### src/rtl/mesh_ep_pkg.sv
// mesh_ep_pkg: header field offsets, RX state encoding and address helpers for mesh_term_endpoint.
// Offsets index the 17-bit header slice taken from the top of each packet.
package mesh_ep_pkg;
  localparam int HDR_W    = 17;
  localparam int NXT_MSB  = 16;
  localparam int ROW_MSB  = 8;
  localparam int COL_MSB  = 4;
  localparam int MODE_BIT = 0;
  typedef enum logic [1:0] {IDLE, POP, HOLD} rx_state_e;
  function automatic logic [3:0] pkt_row(input logic [HDR_W-1:0] hdr);
    return hdr[ROW_MSB -: 4];
  endfunction
  function automatic logic [3:0] pkt_col(input logic [HDR_W-1:0] hdr);
    return hdr[COL_MSB -: 4];
  endfunction
endpackage

### src/rtl/mesh_ep_fifo.sv
// mesh_ep_fifo: show-ahead FIFO; a push into a full FIFO is taken only alongside a pop.
module mesh_ep_fifo #(
  parameter int W     = 40,
  parameter int DEPTH = 4
) (
  input  logic         clk,
  input  logic         rst_n,
  input  logic         push_i,
  input  logic [W-1:0] data_i,
  input  logic         pop_i,
  output logic         full_o,
  output logic         empty_o,
  output logic [W-1:0] head_o
);
  localparam int AW = $clog2(DEPTH);
  logic [W-1:0] mem_q [DEPTH];
  logic [AW:0]  wr_q, rd_q;
  logic         do_push, do_pop;
  assign empty_o = wr_q == rd_q;
  assign full_o  = (wr_q[AW] != rd_q[AW]) && (wr_q[AW-1:0] == rd_q[AW-1:0]);
  assign do_pop  = pop_i && !empty_o;
  assign do_push = push_i && (!full_o || pop_i);
  assign head_o  = empty_o ? '0 : mem_q[rd_q[AW-1:0]];
  always_ff @(posedge clk or negedge rst_n)
    if (!rst_n) begin
      wr_q <= '0;
      rd_q <= '0;
    end else begin
      if (do_push) wr_q <= wr_q + (AW+1)'(1);
      if (do_pop)  rd_q <= rd_q + (AW+1)'(1);
    end
  always_ff @(posedge clk)
    if (do_push) mem_q[wr_q[AW-1:0]] <= data_i;
endmodule

### src/rtl/mesh_term_endpoint.sv
// mesh_term_endpoint: mesh port device with a buffered TX path and a pop/hold RX path.
// MESH_EP_ADDR_CHECK_EN enables destination checking and misroute dropping on RX.
module mesh_term_endpoint
  import mesh_ep_pkg::*;
#(
  parameter int pckg_sz    = 40,
  parameter int fifo_depth = 4,
  parameter int ROW        = 1,
  parameter int COLUM      = 1
) (
  input  logic               clk,
  input  logic               reset,
  input  logic [pckg_sz-1:0] tx_data,
  input  logic               tx_push,
  output logic               tx_full,
  output logic [pckg_sz-1:0] data_out_i_in,
  output logic               pndng_i_in,
  input  logic               popin,
  input  logic [pckg_sz-1:0] data_out,
  input  logic               pndng,
  output logic               pop,
  output logic [pckg_sz-1:0] rx_data,
  output logic               rx_valid,
  input  logic               rx_ready,
  output logic               err_misroute,
  output logic [15:0]        tx_count,
  output logic [15:0]        rx_count
);
  logic               empty;
  logic               hit;
  rx_state_e          state_q;
  logic [pckg_sz-1:0] rx_data_q;
  logic               err_q;
  logic [15:0]        tx_cnt_q, rx_cnt_q;
  mesh_ep_fifo #(.W(pckg_sz), .DEPTH(fifo_depth)) u_fifo (
    .clk    (clk),
    .rst_n  (reset),
    .push_i (tx_push),
    .data_i (tx_data),
    .pop_i  (popin),
    .full_o (tx_full),
    .empty_o(empty),
    .head_o (data_out_i_in)
  );
`ifdef MESH_EP_ADDR_CHECK_EN
  logic [HDR_W-1:0] hdr;
  assign hdr = data_out[pckg_sz-1 -: HDR_W];
  assign hit = (pkt_row(hdr) == 4'(ROW)) && (pkt_col(hdr) == 4'(COLUM));
`else
  assign hit = 1'b1;
`endif
  assign pndng_i_in   = !empty;
  assign pop          = state_q == POP;
  assign rx_valid     = state_q == HOLD;
  assign rx_data      = rx_data_q;
  assign err_misroute = err_q;
  assign tx_count     = tx_cnt_q;
  assign rx_count     = rx_cnt_q;
  always_ff @(posedge clk or negedge reset)
    if (!reset) begin
      state_q   <= IDLE;
      rx_data_q <= '0;
      err_q     <= 1'b0;
      tx_cnt_q  <= '0;
      rx_cnt_q  <= '0;
    end else begin
      if (popin && !empty) tx_cnt_q <= tx_cnt_q + 16'd1;
      case (state_q)
        IDLE: if (pndng) state_q <= POP;
        POP: begin
          state_q <= hit ? HOLD : IDLE;
          if (hit) rx_data_q <= data_out;
          err_q <= err_q | ~hit;
        end
        HOLD: if (rx_ready) begin
          state_q  <= IDLE;
          rx_cnt_q <= rx_cnt_q + 16'd1;
        end
        default: state_q <= IDLE;
      endcase
    end
endmodule
### config.mk
export PLATFORM = asap7
export DESIGN_NAME = mesh_term_endpoint
export DESIGN_NICKNAME = d
export VERILOG_FILES = /design/src/rtl/mesh_ep_pkg.sv /design/src/rtl/mesh_ep_fifo.sv /design/src/rtl/mesh_term_endpoint.sv
export SDC_FILE = /design/constraint.sdc
export NUM_CORES = 1
export LEC_CHECK = 0
export BUFFER_PORTS_ARGS = -buffer_cell BUFx2_ASAP7_75t_R
export CORE_MARGIN = 1.5
export CORE_UTILIZATION = 50
export CORNER = TC
export CTS_CLUSTER_DIAMETER = 5
export CTS_CLUSTER_SIZE = 30
export DETAILED_ROUTE_END_ITERATION = 7
export MAX_ROUTING_LAYER = M5
export PLACE_DENSITY = 0.73
export REMOVE_ABC_BUFFERS = 1
export SYNTH_ARGS = -nofsm -noshare
export SYNTH_HDL_FRONTEND = slang
export SYNTH_SLANG_ARGS = --single-unit
export TNS_END_PERCENT = 100
### constraint.sdc
# times in ps, capacitances in fF
create_clock -name clk -period 410 [get_ports clk]
set_clock_uncertainty 5 [all_clocks]
set_input_delay 102.5 -clock clk [delete_from_list [all_inputs] [get_ports clk]]
set_output_delay 102.5 -clock clk [all_outputs]
set_load 10 [all_outputs]
-- Word level (Yosys, flattened, before mapping)
Memory sizes are Yosys's and may differ from the RTL's.
Index checks and enable logic that the tools add are counted.
- add/sub/neg operators: 4
- equality and inequality tests: 7
- multiplexer cells: 6
- reduce and logical (&&, ||, !) cells: 9
- operators with widths (kind ; number):
    $mux 40 ; 1
    $add 16x1->16 const B ; 2
    $add 3x1->3 const B ; 2
    $pmux 2 s3 ; 1
    $mux 2 ; 2
    $reduce_and 2->1 ; 2
    $eq 3x3->1 ; 1
    $logic_and 1x1->1 ; 3
    $eq 2x1->1 const B ; 1
    $eq 2x2->1 ; 1
    $eq 2x2->1 const B ; 1
    $logic_not 1->1 ; 2
    $logic_not 2->1 ; 1
    $mux 1 ; 2
    $ne 2x1->1 const B ; 1
    $ne 2x2->1 const B ; 1
    $logic_or 1x1->1 ; 1
    $ne 1x1->1 ; 1
- register bits: 80
- memory bits (writable): 160
- input bits: 86
- output and inout port bits: 117
- word-level logic and storage cells: 33
- memories: 1
- memory list (name ; words ; bits a word ; rd ports ; clocked after Yosys merged registers in ; write ports ; line ; source):
    u_fifo.mem_q ; 4 ; 40 ; 1 ; 0 ; 1 ; mesh_ep_fifo.sv:16 ; logic [W-1:0] mem_q [DEPTH];

-- Longest topological paths before layout
Gate-level depths: netlist of run 1.
- depth in word-level cells: 7
- mapped depth: 8
- depth with buffers taken out: 5

-- Cells and area by module
From an unflattened synthesis of run 1, not the netlist that was laid out.
- cell total of the unflattened synthesis: 1206
- area, all modules: 164.506 um2
- modules (own cells, without submodules) (module ; instances ; cells an instance ; area an instance (um2) ; sequential area each (um2)):
    mesh_ep_fifo ; 1 ; 887 ; 116.071 ; 48.930
    mesh_term_endpoint ; 1 ; 319 ; 48.435 ; 28.052

-- Worst setup path before layout of run 1
Ideal clock, no wire load.
- path type: flip-flop to output port
- start point: register u_fifo.wr_q[1]
- end point: output data_out_i_in[30]
- arrival time: 270.1 ps
- setup slack: 32.4 ps
- cell stages (with the launch flop): 7
- path buffers: 2
- path through: DFFASRHQNx1 > BUFx6f > XNOR2x2 > AND3x2 > INVx1 > BUFx2 > OA21x2
- cells in the longest elaborated chain, start to end: 2
- ends and longest elaborated chain (what ; line ; source):
    from (decl) ; mesh_ep_fifo.sv:17 ; logic [AW:0] wr_q, rd_q;
    from (signal assigned) ; mesh_ep_fifo.sv:29 ; if (do_push) wr_q <= wr_q + (AW+1)'(1);
    $eq 3x3->1 ; mesh_ep_fifo.sv:19 ; assign empty_o = wr_q == rd_q;
    $mux 40 ; mesh_ep_fifo.sv:23 ; assign head_o = empty_o ? '0 : mem_q[rd_q[AW-1:0]];
    to (decl) ; mesh_term_endpoint.sv:16 ; output logic [pckg_sz-1:0] data_out_i_in,
Every way passes these cells.

-- Final worst setup path of run 1
- start point: register u_fifo.rd_q[0]
- end point: output data_out_i_in[22]
- cells in the longest elaborated chain, start to end: 2
- elaborated cells on any way between the ends: 3
- those cells by class: eq/ne: 1; mux: 1; memory: 1
- ends and longest elaborated chain (what ; line ; source):
    from (decl) ; mesh_ep_fifo.sv:17 ;
    from (signal assigned) ; mesh_ep_fifo.sv:30 ; if (do_pop) rd_q <= rd_q + (AW+1)'(1);
    $mem_v2 4x40 or $eq 3x3->1 (tied branches) ; n/a ;
    $mux 40 (*) ; mesh_ep_fifo.sv:23 ;
Mark *: on every way between the ends. The rest lies on a longest branch, timed or not.

==> results of run 1 <==
==> metrics by stage <==
stage	power, mW	hold WS [ps]	util, %
final	5.447	16.38	61.18
after global routing	5.602	9.293	61.18
after CTS	5.328	13.54	60.23
after detailed placement	4.301	49.36	55.61
after global placement	4.280	48.99	55.61
after floorplan	3.732	47.99	-
==> synthesized netlist by cell type <==
| library cell | n | share of area (%) |
|---|---|---|
| OR2x2 | 4 | 0.21 |
| BUFx3 | 5 | 0.26 |
| OA21x2 | 81 | 4.9 |
| NAND2x1 | 162 | 8.5 |
| BUFx2 | 69 | 3.0 |
| OR5x1 | 11 | 0.77 |
| AO21x1 | 82 | 4.3 |
| XNOR2x2 | 31 | 3.0 |
| AND4x1 | 2 | 0.12 |
| AND3x1 | 49 | 2.6 |
| AND3x2 | 1 | 0.061 |
| OR3x1 | 50 | 2.6 |
| BUFx6f | 14 | 1.2 |
| TIELOx1 | 1 | 0.026 |
| OA211x2 | 81 | 5.6 |
| OAI21x1 | 1 | 0.070 |
| XOR2x2 | 4 | 0.38 |
| BUFx12f | 8 | 1.3 |
| XNOR2x1 | 6 | 0.63 |
| NOR2x1 | 45 | 2.3 |
| OAI22x1 | 80 | 7.0 |
| DFFHQNx1 | 160 | 28 |
| TIEHIx1 | 1 | 0.026 |
| AND2x2 | 6 | 0.31 |
| DFFASRHQNx1 | 80 | 18 |
| INVx1 | 161 | 4.2 |
| OR4x1 | 13 | 0.79 |
==> worst max path at each step <==
stage / startpoint / endpoint / cells past startpoint
floorplan: u_fifo.rd_q[0]$_DFFE_PN0P_ / u_fifo.wr_q[0]$_DFFE_PN0P_ / 4
global placement: u_fifo.rd_q[0]$_DFFE_PN0P_ / u_fifo.wr_q[0]$_DFFE_PN0P_ / 6
detailed placement: u_fifo.rd_q[0]$_DFFE_PN0P_ / u_fifo.wr_q[0]$_DFFE_PN0P_ / 6
CTS: u_fifo.rd_q[0]$_DFFE_PN0P_ / data_out_i_in[6] / 6
global route: u_fifo.rd_q[0]$_DFFE_PN0P_ / data_out_i_in[22] / 6
finish: u_fifo.rd_q[0]$_DFFE_PN0P_ / data_out_i_in[22] / 6
==> kinds of logic after synthesis <==
kind of cell	count (synthesis)
other	2
AND/OR/NAND/NOR	343
buffers and inverters	257
XOR/XNOR	41
AO/OA/AOI/OAI	325
flip-flops	240
==> critical path, delay by kind of cell (launching register included) <==
kind,cells,cell delay [ps]
flops,1,78
buf+inv,3,65
xor+xnor,1,47
simple gates,1,29
compound gates,1,26
==> registers in the layout, summed over array words and instances (netlist names) <==
signal / count
u_fifo.wr_q: 3
u_fifo.rd_q: 3
tx_count: 16
u_fifo.mem_q: 160
state_q: 2
rx_count: 16
rx_data: 40
==> cell type report <==
cell class	count	area, µm²	share of cell area [%]
clock buffers	46	8.835	4.374
well taps	134	3.907	1.934
inverters	161	7.115	3.522
clock inverters	17	2.231	1.104
flip-flops and latches	240	76.98	38.11
multi-input cells	709	74.34	36.80
tie cells	81	3.543	1.754
repair buffers	248	25.05	12.40
==> per-layer routing <==
layer	up-vias	track usage (%)	routed length, µm
M6	0	-	0
M4	119	3.315	496
M2	6584	23.47	1509
M1	4484	-	-
M7	-	-	0
M3	798	18.71	1813
M5	0	2.174	118
==> report_power, final <==
group	internal, mW	total (mW)	switching, mW
clock	0.452	0.758	0.305
combinational	1.33	3.21	1.88
sequential	1.26	1.48	0.219
==> repair_timing <==
item | in CTS | in global routing
gates cloned | 3 | 9
hold endpoints to repair | 0 | 0
resized for setup | 121 | 29
endpoints found under the setup margin | 41 | 55
setup buffers | 4 | 0
pin swaps | 20 | 7
==> summary.txt, run 1 <==
Synthesis
  – Yosys reg bits: 240
  – Simple-gate share of the synthesized area: 18.23%
  – Mapped cell area: 167.6 µm²
  – Compound-Gate Fraction of Synth Area: 21.88%
  – Distinct cell type count after synthesis: 27
  – Synthesized-area fraction occupied by adder cells: 0%
  – XOR/XNOR Fraction of Synth Area: 3.975%
  – Cells after Synth: 1208
  – Synth warnings: 1
  – Sequential cell area fraction in the yosys report: 45.93%
  – Syn Area/Cell: 0.1388 µm²
  – Combinational family with the most area after synthesis: compound AO/OA/AOI/OAI gates

Floorplan
  – Core Footprint: 330.2 µm²
  – Die H: 21.31 µm
  – Die area: 454.1 µm²
  – Initial Utilization: 50.76%
  – Row cnt: 67
  – Die extent in x: 21.31 µm
  – Ports: 203

Critical path
  – CP endpoint kind: output pin
  – Worst r2r dst: u_fifo.mem_q[2][19]$_DFFE_PP_
  – Setup CP Type: flip-flop to output pin
  – Critical path required time: 303 ps
  – Slowest stage delay, CP: 78 ps
  – Crit Path Max Fanout: 5
  – R2R setup slack: 9 ps
  – CP cell instances: XNOR2x2, AND3x4, INVx6, BUFx10, OA21x2, BUFx6f
  – Critical Path AT: 346 ps
  – Critical Path Source Type: flip-flop
  – Cells on worst reg2reg path: 7
  – Worst R2R Start: u_fifo.rd_q[0]$_DFFE_PN0P_
  – CP max-delay cell: DFFASRHQNx1

Pwr
  – PD cells: 26970 mW/mm²
  – Leak: 160.7 nW
  – Peak supply drop: 0.006832 V

Clock network
  – CTS Hold Bufs: 0
  – CTS tree: done
  – Clk slew on worst S/H paths: 15 ps
  – Number of CTS-inserted buffers: 35
  – Clock sinks: 240
  – Root Driver: BUFx4
  – Clock H-tree levels: 2
  – Maximum clock path buffer count: 3
  – Clock latency at the later pin of the worst-skew pair: 94 ps

Placement
  – Placed inst area: 183.6 µm²
  – Detailed Place HPWL: 2436 µm
  – Buffers on Ports: 201
  – Dpl ws: 11.23 ps
  – # placed instances: 1557
  – RD Place Congestion: 0.6012

GRT
  – Largest net degree at the start of global routing: 82
  – First-pass GRT wire length: 5772 µm
  – Total GRT Usage: 12.66%
  – Vias in the first global route: 10640
  – GR Overflow Total: 0

STA
  – Max-slew headroom: 46.84%
  – Unrepaired setup endpoints after global routing: yes
  – FMAX: 2.206 GHz
  – Final Max Slew Viols: 0
  – Tcrit/Tclk final: 110.6%
  – Final setup fails: 41
  – Post-route setup slack: -43.27 ps
  – Setup TNS: -1561 ps
  – Clock period minus worst slack: 453.3 ps
  – Worst-margin pin slew: 170.1 ps
  – Hold Violations, Final: 0

Route
  – Routed Antenna Nets: 0
  – Drt pass-1 iters: 4
  – Residual DRC: 0
  – Routed vias/inst: 7.326
  – Average wire per standard cell: 2.408 µm
  – Routed wire length: 3939 µm
  – Starting DRC count in detailed routing: 240
  – Vias: 11990

Final layout
  – N_diodes: 0
  – Commonest non-fill, non-tap cells in the layout: BUFx2 (161), INVx1 (160), DFFHQNx1 (160)
  – Share of cells above drive strength 1: 35.02%
  – Fin cells: 1636
  – Commonest non-fill, non-tap cell in the layout: BUFx2
  – Fillers: 1710
  – Final net count: 1562
  – Final Cell Area: 202.0 µm²
  – Area Overhead vs Synth: 20.52%

Job
  – Max Cap Violations: 0

Run status
  – Failing checks: setup timing
  – Status: finished, violations left

Min path
  – Min-Delay Path Class: input pin to asynchronous set/reset pin
Note: power is estimated with default switching activity, not from simulation.
==> run 2, diff against run 1 <==
REMOVE_ABC_BUFFERS = not set   (was 1)
==> run 2 against run 1 <==
Net effect:
- the flow still finishes with violations (setup timing)
- total power is 0.82% lower
- die area is the same
- cell count hardly changed
- via count rose by 0.38%
- non-clock buffer count stayed put
- first-iteration DRC count increased by 26%
- critical endpoint is now data_out_i_in[24]
==> summary.txt, run 2 (synthesis gave the netlist of run 1 again) <==
Clock network
  – Clk slew on worst S/H paths: 15 ps (about the same)
  – CTS Hold Bufs: 0 (unchanged)
  – CTS tree: done
  – Number of CTS-inserted buffers: 36 (+2.9%)
  – Clock sinks: 240 (unchanged)
  – Clock H-tree levels: 2 (unchanged)
  – Root Driver: BUFx4
  – Maximum clock path buffer count: 3 (unchanged)
  – Clock latency at the later pin of the worst-skew pair: 97 ps (+2 ps)

STA
  – Post-route setup slack: -32.12 ps (+11.15 ps)
  – FMAX: 2.262 GHz (+2.5%)
  – Tcrit/Tclk final: 107.8% (-2.7 points)
  – Worst-margin pin slew: 178.6 ps (+8.470 ps)
  – Setup TNS: -1234 ps (+326.7 ps)
  – Hold WS: 15.20 ps (-1.174 ps)
  – Unrepaired setup endpoints after global routing: yes
  – Hold Violations, Final: 0 (unchanged)
  – Clock period minus worst slack: 442.1 ps (-11.15 ps)
  – Max-slew headroom: 44.19% (-2.6 points)
  – Final setup fails: 41 (unchanged)
  – Final Max Slew Viols: 0 (unchanged)

Floorplan
  – Initial Utilization: 50.76% (unchanged)
  – Die extent in x: 21.31 µm (unchanged)
  – Ports: 203 (unchanged)
  – Row cnt: 67 (unchanged)
  – Core Footprint: 330.2 µm² (unchanged)
  – Die area: 454.1 µm² (unchanged)
  – Die H: 21.31 µm (unchanged)

GRT
  – Total GRT Usage: 13.34% (+0.67 points)
  – First-pass GRT wire length: 6014 µm (+4.2%)
  – Largest net degree at the start of global routing: 82 (unchanged)
  – GR Overflow Total: 0 (unchanged)
  – Vias in the first global route: 11130 (+4.6%)

Final layout
  – Share of cells above drive strength 1: 34.66% (-0.36 points)
  – Commonest non-fill, non-tap cells in the layout: NAND2x1 (162), BUFx2 (162), INVx1 (160), DFFHQNx1 (160), AO21x1 (82)
  – Max reg flops: 160 (unchanged)
  – Fin util: 60.70% (-0.48 points)
  – Multi-input combinational cell area: 73.99 µm² (-0.47%)
  – Final net count: 1563 (+0.064%)
  – Fillers: 1722 (+0.70%)
  – Final Cell Area: 200.4 µm² (-0.79%)
  – Register area: 76.98 µm² (unchanged)
  – N_diodes: 0 (unchanged)
  – Fin cells: 1637 (+0.061%)
  – Area Overhead vs Synth: 19.57%

Job
  – Max Cap Violations: 0 (unchanged)

Critical path
  – Critical Path Source Type: flip-flop
  – CP endpoint kind: output pin
  – Critical Path AT: 335 ps (-11 ps)
  – Setup CP Type: flip-flop to output pin
  – Crit Path Max Fanout: 41 (+36)
  – Critical path required time: 303 ps (about the same)

Pwr
  – Switching share of power: 43.94% (-0.24 points)
  – Clock power frac: 13.7% (-0.2 points)
  – Reported net switching power: 2.374 mW (-1.4%)
  – Pwr Total: 5.403 mW (-0.82%)
  – P_int: 3.028 mW (-0.38%)
  – Combinational power share: 59.0% (about the same)
  – PD cells: 26960 mW/mm² (about the same)
  – Leak: 159.5 nW (-0.75%)
  – Sequential share of power: 27.3% (+0.2 points)
  – Peak supply drop: 0.007076 V (+3.6%)

Placement
  – RD Place Congestion: 0.6052 (+0.67%)
  – Buffers on Ports: 201 (unchanged)
  – # placed instances: 1558 (+0.064%)
  – Dpl ws: 29.47 ps (+18.24 ps)
  – Placed inst area: 183.6 µm² (about the same)
  – Detailed Place HPWL: 2495 µm (+2.4%)

Route
  – Routed Antenna Nets: 0 (unchanged)
  – Drt pass-1 iters: 4 (unchanged)
  – Starting DRC count in detailed routing: 303 (+26%)
  – Average wire per standard cell: 2.421 µm (+0.55%)
  – Residual DRC: 0 (unchanged)
  – Vias: 12030 (+0.38%)
  – Routed wire length: 3963 µm (+0.61%)
  – Routed vias/inst: 7.349 (+0.31%)

Min path
  – Min-Delay Path Class: input pin to asynchronous set/reset pin

Run status
  – Failing checks: setup timing
  – Status: finished, violations left
-- run 2: changes by cell type in the layout (fill, tap and decap cells not counted), sizes merged --
| cell | before | now |
|---|---|---|
| INV | 175 | 172 |
| BUF | 294 | 300 |
| CKINVDC | 3 | 1 |
-- run 2: worst max-delay path, cell delays in order (launching register included) --
cell and delay (ps):
DFFASRHQNx1 61, BUFx3 31, BUFx6f 23, BUFx12f 25
OA211x2 40, OA21x2 27, BUFx6f 23
-- run 2: area by class of cell --
class                   count  share of cell area (%)
multi-input cells         709                   36.92
clock inverters            12                  0.6329
well taps                 134                   1.950
inverters                 161                   3.565
repair buffers            248                   12.16
tie cells                  81                   1.768
flip-flops and latches    240                   38.41
clock buffers              52                   4.598
-- run 2: path summary, 6_finish.rpt --
check | from | end | slack, ps | cells past startpoint
hold reg to reg | u_fifo.mem_q[0][11]$_DFFE_PP_ | u_fifo.mem_q[0][11]$_DFFE_PP_ | 49 | 1
setup / recovery | u_fifo.rd_q[0]$_DFFE_PN0P_ | data_out_i_in[24] | -32 | 6
setup reg to reg | u_fifo.rd_q[0]$_DFFE_PN0P_ | u_fifo.wr_q[0]$_DFFE_PN0P_ | 31 | 8
min in group clk | pndng | state_q[0]$_DFFE_PN0P_ | 21 | 2
hold / removal | reset | rx_count[8]$_DFFE_PN0P_ | 15 | 1
max in group asynchronous | reset | tx_count[0]$_DFFE_PN0P_ | 266 | 2
-- run 2: power groups by stage --
stage                     clock (mW)  combinational (mW)  sequential (mW)
after global placement             0                2.79             1.49
after global routing           0.768                3.30             1.49
after floorplan                    0                2.40             1.47
final                          0.740                3.19             1.47
after detailed placement           0                2.80             1.50
after CTS                      0.744                3.18             1.47
-- run 2: timing repair --
action	4_1_cts	5_1_grt
resized for setup	153	6
setup buffers	6	1
gates cloned	7	1
endpoints found under the setup margin	41	42
pin swaps	2	2
-- run 2: metal layers --
layer  up-vias  part of all wire (%)  wire [µm]  global-route usage [%]
M5           0                   5.3        211                   3.511
M1        4486                     -          -                       -
M7           -                     0          0                       -
M4         188                    12        461                   3.366
M6           0                     0          0                       -
M3         833                    47       1848                   19.80
M2        6523                    36       1442                   23.62
==> run 3, diff against run 2 <==
PLACE_DENSITY = 0.76   (was 0.73)
clock period = 360 ps   (was 410 ps; I/O delays follow)
==> run 3 against run 2 <==
Net effect:
- the flow still finishes with violations (setup timing)
- setup slack got worse by 40 ps
- die area unchanged
- register-to-register slack lost 21 ps
- largest power group unchanged
- non-clock buffer count up 28
- critical path type unchanged
- hold slack lost 7.5 ps
- first-iteration DRC count is 3.3% higher
==> summary.txt, run 3 (synthesis gave the netlist of run 1 again) <==
Run status
  – Status: finished, violations left
  – Failing checks: setup timing

Floorplan
  – Ports: 203 (unchanged)
  – Die H: 21.31 µm (unchanged)
  – Core Footprint: 330.2 µm² (unchanged)
  – Die area: 454.1 µm² (unchanged)
  – Die extent in x: 21.31 µm (unchanged)
  – Initial Utilization: 50.76% (unchanged)
  – Row cnt: 67 (unchanged)

STA
  – Final Max Slew Viols: 0 (unchanged)
  – Hold Violations, Final: 0 (unchanged)
  – Tcrit/Tclk final: 120.2%
  – Worst-margin pin slew: 177.4 ps (-1.185 ps)
  – Unrepaired setup endpoints after global routing: yes
  – Post-route setup slack: -72.58 ps (-40.46 ps)
  – Max-slew headroom: 44.56% (+0.37 points)
  – Final setup fails: 42 (+2.4%)
  – FMAX: 2.312 GHz
  – Clock period minus worst slack: 432.6 ps

Placement
  – RD Place Congestion: 0.6071 (+0.31%)
  – Buffers on Ports: 201 (unchanged)
  – Detailed Place HPWL: 2566 µm (+2.8%)
  – Dpl ws: 10.38 ps (-19.09 ps)
  – Placed inst area: 185.4 µm² (+0.95%)
  – # placed instances: 1572 (+0.90%)

Min path
  – Min-Delay Path Class: input pin to asynchronous set/reset pin

GRT
  – Total GRT Usage: 12.92% (-0.41 points)
  – Vias in the first global route: 10900 (-2.1%)
  – Largest net degree at the start of global routing: 82 (unchanged)
  – GR Overflow Total: 0 (unchanged)
  – First-pass GRT wire length: 5868 µm (-2.4%)

Final layout
  – Fin util: 61.72% (+1.0 points)
  – Area Overhead vs Synth: 21.59%
  – Final Cell Area: 203.8 µm² (+1.7%)
  – Fin cells: 1661 (+1.5%)
  – Commonest non-fill, non-tap cell in the layout: BUFx2
  – Final net count: 1589 (+1.7%)
  – Share of cells above drive strength 1: 35.82% (+1.2 points)
  – N_diodes: 0 (unchanged)
  – Commonest non-fill, non-tap cells in the layout: BUFx2 (162), NAND2x1 (161), INVx1 (160), DFFHQNx1 (160), AO21x1 (82)
  – Max reg flops: 160 (unchanged)
  – Fillers: 1656 (-3.8%)

Pwr
  – Leak: 164.3 nW (+3.0%)
  – Combinational power share: 61.0% (+2.0 points)
  – Switching share of power: 44.26% (+0.32 points)
  – P_int: 3.450 mW (+14%)
  – Clock power frac: 12.0% (-1.7 points)
  – PD cells: 30380 mW/mm² (+13%)
  – Peak supply drop: 0.008245 V (+17%)
  – Reported net switching power: 2.740 mW (+15%)
  – Sequential share of power: 27.0% (-0.3 points)

Route
  – Residual DRC: 0 (unchanged)
  – Routed vias/inst: 7.358 (+0.12%)
  – M3 Routed Length: 1825 µm (-1.2%)
  – M4 wire length: 464 µm (+0.65%)
  – Vias: 12220 (+1.6%)
  – Routed wire length: 3965 µm (about the same)
  – Max layer used: M5
  – Drt pass-1 iters: 6 (+2)
  – Starting DRC count in detailed routing: 313 (+3.3%)
  – Routed Antenna Nets: 0 (unchanged)
  – M2 WL: 1468 µm (+1.8%)
  – Average wire per standard cell: 2.387 µm (-1.4%)

Clock network
  – CTS tree: done
  – Clk slew on worst S/H paths: 17 ps (+2 ps)
  – Clock sinks: 240 (unchanged)
  – Root Driver: BUFx4
  – CTS Hold Bufs: 0 (unchanged)
  – Clock latency at the later pin of the worst-skew pair: 92 ps (-4 ps)
  – Number of CTS-inserted buffers: 34 (-5.6%)
  – Clock H-tree levels: 2 (unchanged)
  – Maximum clock path buffer count: 3 (unchanged)

Critical path
  – Buf+Inv Stages, Crit Path: 4 (unchanged)
  – Top delay family on crit path: buffers and inverters
  – Setup CP Type: flip-flop to output pin
  – Critical Path AT: 338 ps (+3 ps)
  – Critical path required time: 265 ps (-37 ps)
  – Slowest stage delay, CP: 67 ps (+6 ps)
  – Crit Path Max Fanout: 9 (-78%)
  – Critical Path Source Type: flip-flop
  – CP max-delay cell: DFFASRHQNx1
  – Most used cell, CP: BUFx6f
  – R2R setup slack: 11 ps (-21 ps)
  – CP endpoint kind: output pin
  – CP cell instances: XNOR2x2, AND3x4, INVx6, BUFx6f, BUFx12f, OA21x2, BUFx6f

Job
  – Max Cap Violations: 0 (unchanged)
## run 3: path summary, 6_finish.rpt
check / start / depth (start not counted) / endpoint
worst max-delay path: u_fifo.rd_q[0]$_DFFE_PN0P_ / 7 / data_out_i_in[31]
max in group asynchronous: reset / 2 / rx_data[6]$_DFFE_PN0P_
min in group clk: pndng / 2 / state_q[0]$_DFFE_PN0P_
worst min-delay path: reset / 1 / rx_count[8]$_DFFE_PN0P_
worst min register to register: u_fifo.mem_q[0][37]$_DFFE_PP_ / 1 / u_fifo.mem_q[0][37]$_DFFE_PP_
worst max register to register: u_fifo.rd_q[0]$_DFFE_PN0P_ / 7 / u_fifo.mem_q[0][7]$_DFFE_PP_
## run 3: per-layer routing
metal,vias to the layer above,global-route usage (%)
M6,0,-
M2,6616,23.44
M1,4537,-
M3,886,19.11
M4,182,2.611
M5,0,3.564
M7,-,-
## run 3: power groups by stage
stage          clock (mW)  sequential, mW  combinational [mW]
6_report            0.741            1.67                3.77
4_1_cts             0.746            1.68                3.60
3_3_place_gp            0            1.70                3.22
2_1_floorplan           0            1.68                2.73
5_1_grt             0.774            1.69                3.89
3_5_place_dp            0            1.70                3.23
## run 3: worst register-to-register path, stage by stage, from the launching register on
cell and delay, ps:
DFFASRHQNx1 69, BUFx3 31, BUFx4f 24, XOR2x2 27, OR4x2 65, NAND2x2 30, BUFx24 37, OAI22x1 51
## run 3: area by class of cell
| class | instances | area, µm² | area share, % |
|---|---|---|---|
| multi-input combinational | 709 | 74.07 | 36.34 |
| clock inverter | 15 | 2.100 | 1.030 |
| tie | 81 | 3.543 | 1.738 |
| clock buffer | 45 | 7.290 | 3.577 |
| sequential | 240 | 76.98 | 37.77 |
| timing repair buffer | 276 | 28.80 | 14.13 |
| inverter | 161 | 7.115 | 3.491 |
| tap | 134 | 3.907 | 1.917 |
## run 3: timing repair
item                       CTS  global route
gates resized for setup    146            48
setup buffers                4            11
setup endpoints to repair   42            85
cloned                       5             9
pin swaps                    1             8
## run 3: stage by stage
step / power, mW / TNS [ps] / hold slack [ps]
after floorplan: 4.413 / 0 / 47.58
after global placement: 4.916 / 0 / 48.89
after detailed placement: 4.936 / 0 / 49.30
after CTS: 6.027 / -2723 / 5.594
after global routing: 6.362 / -3391 / 1.368
final: 6.191 / -2829 / 7.737
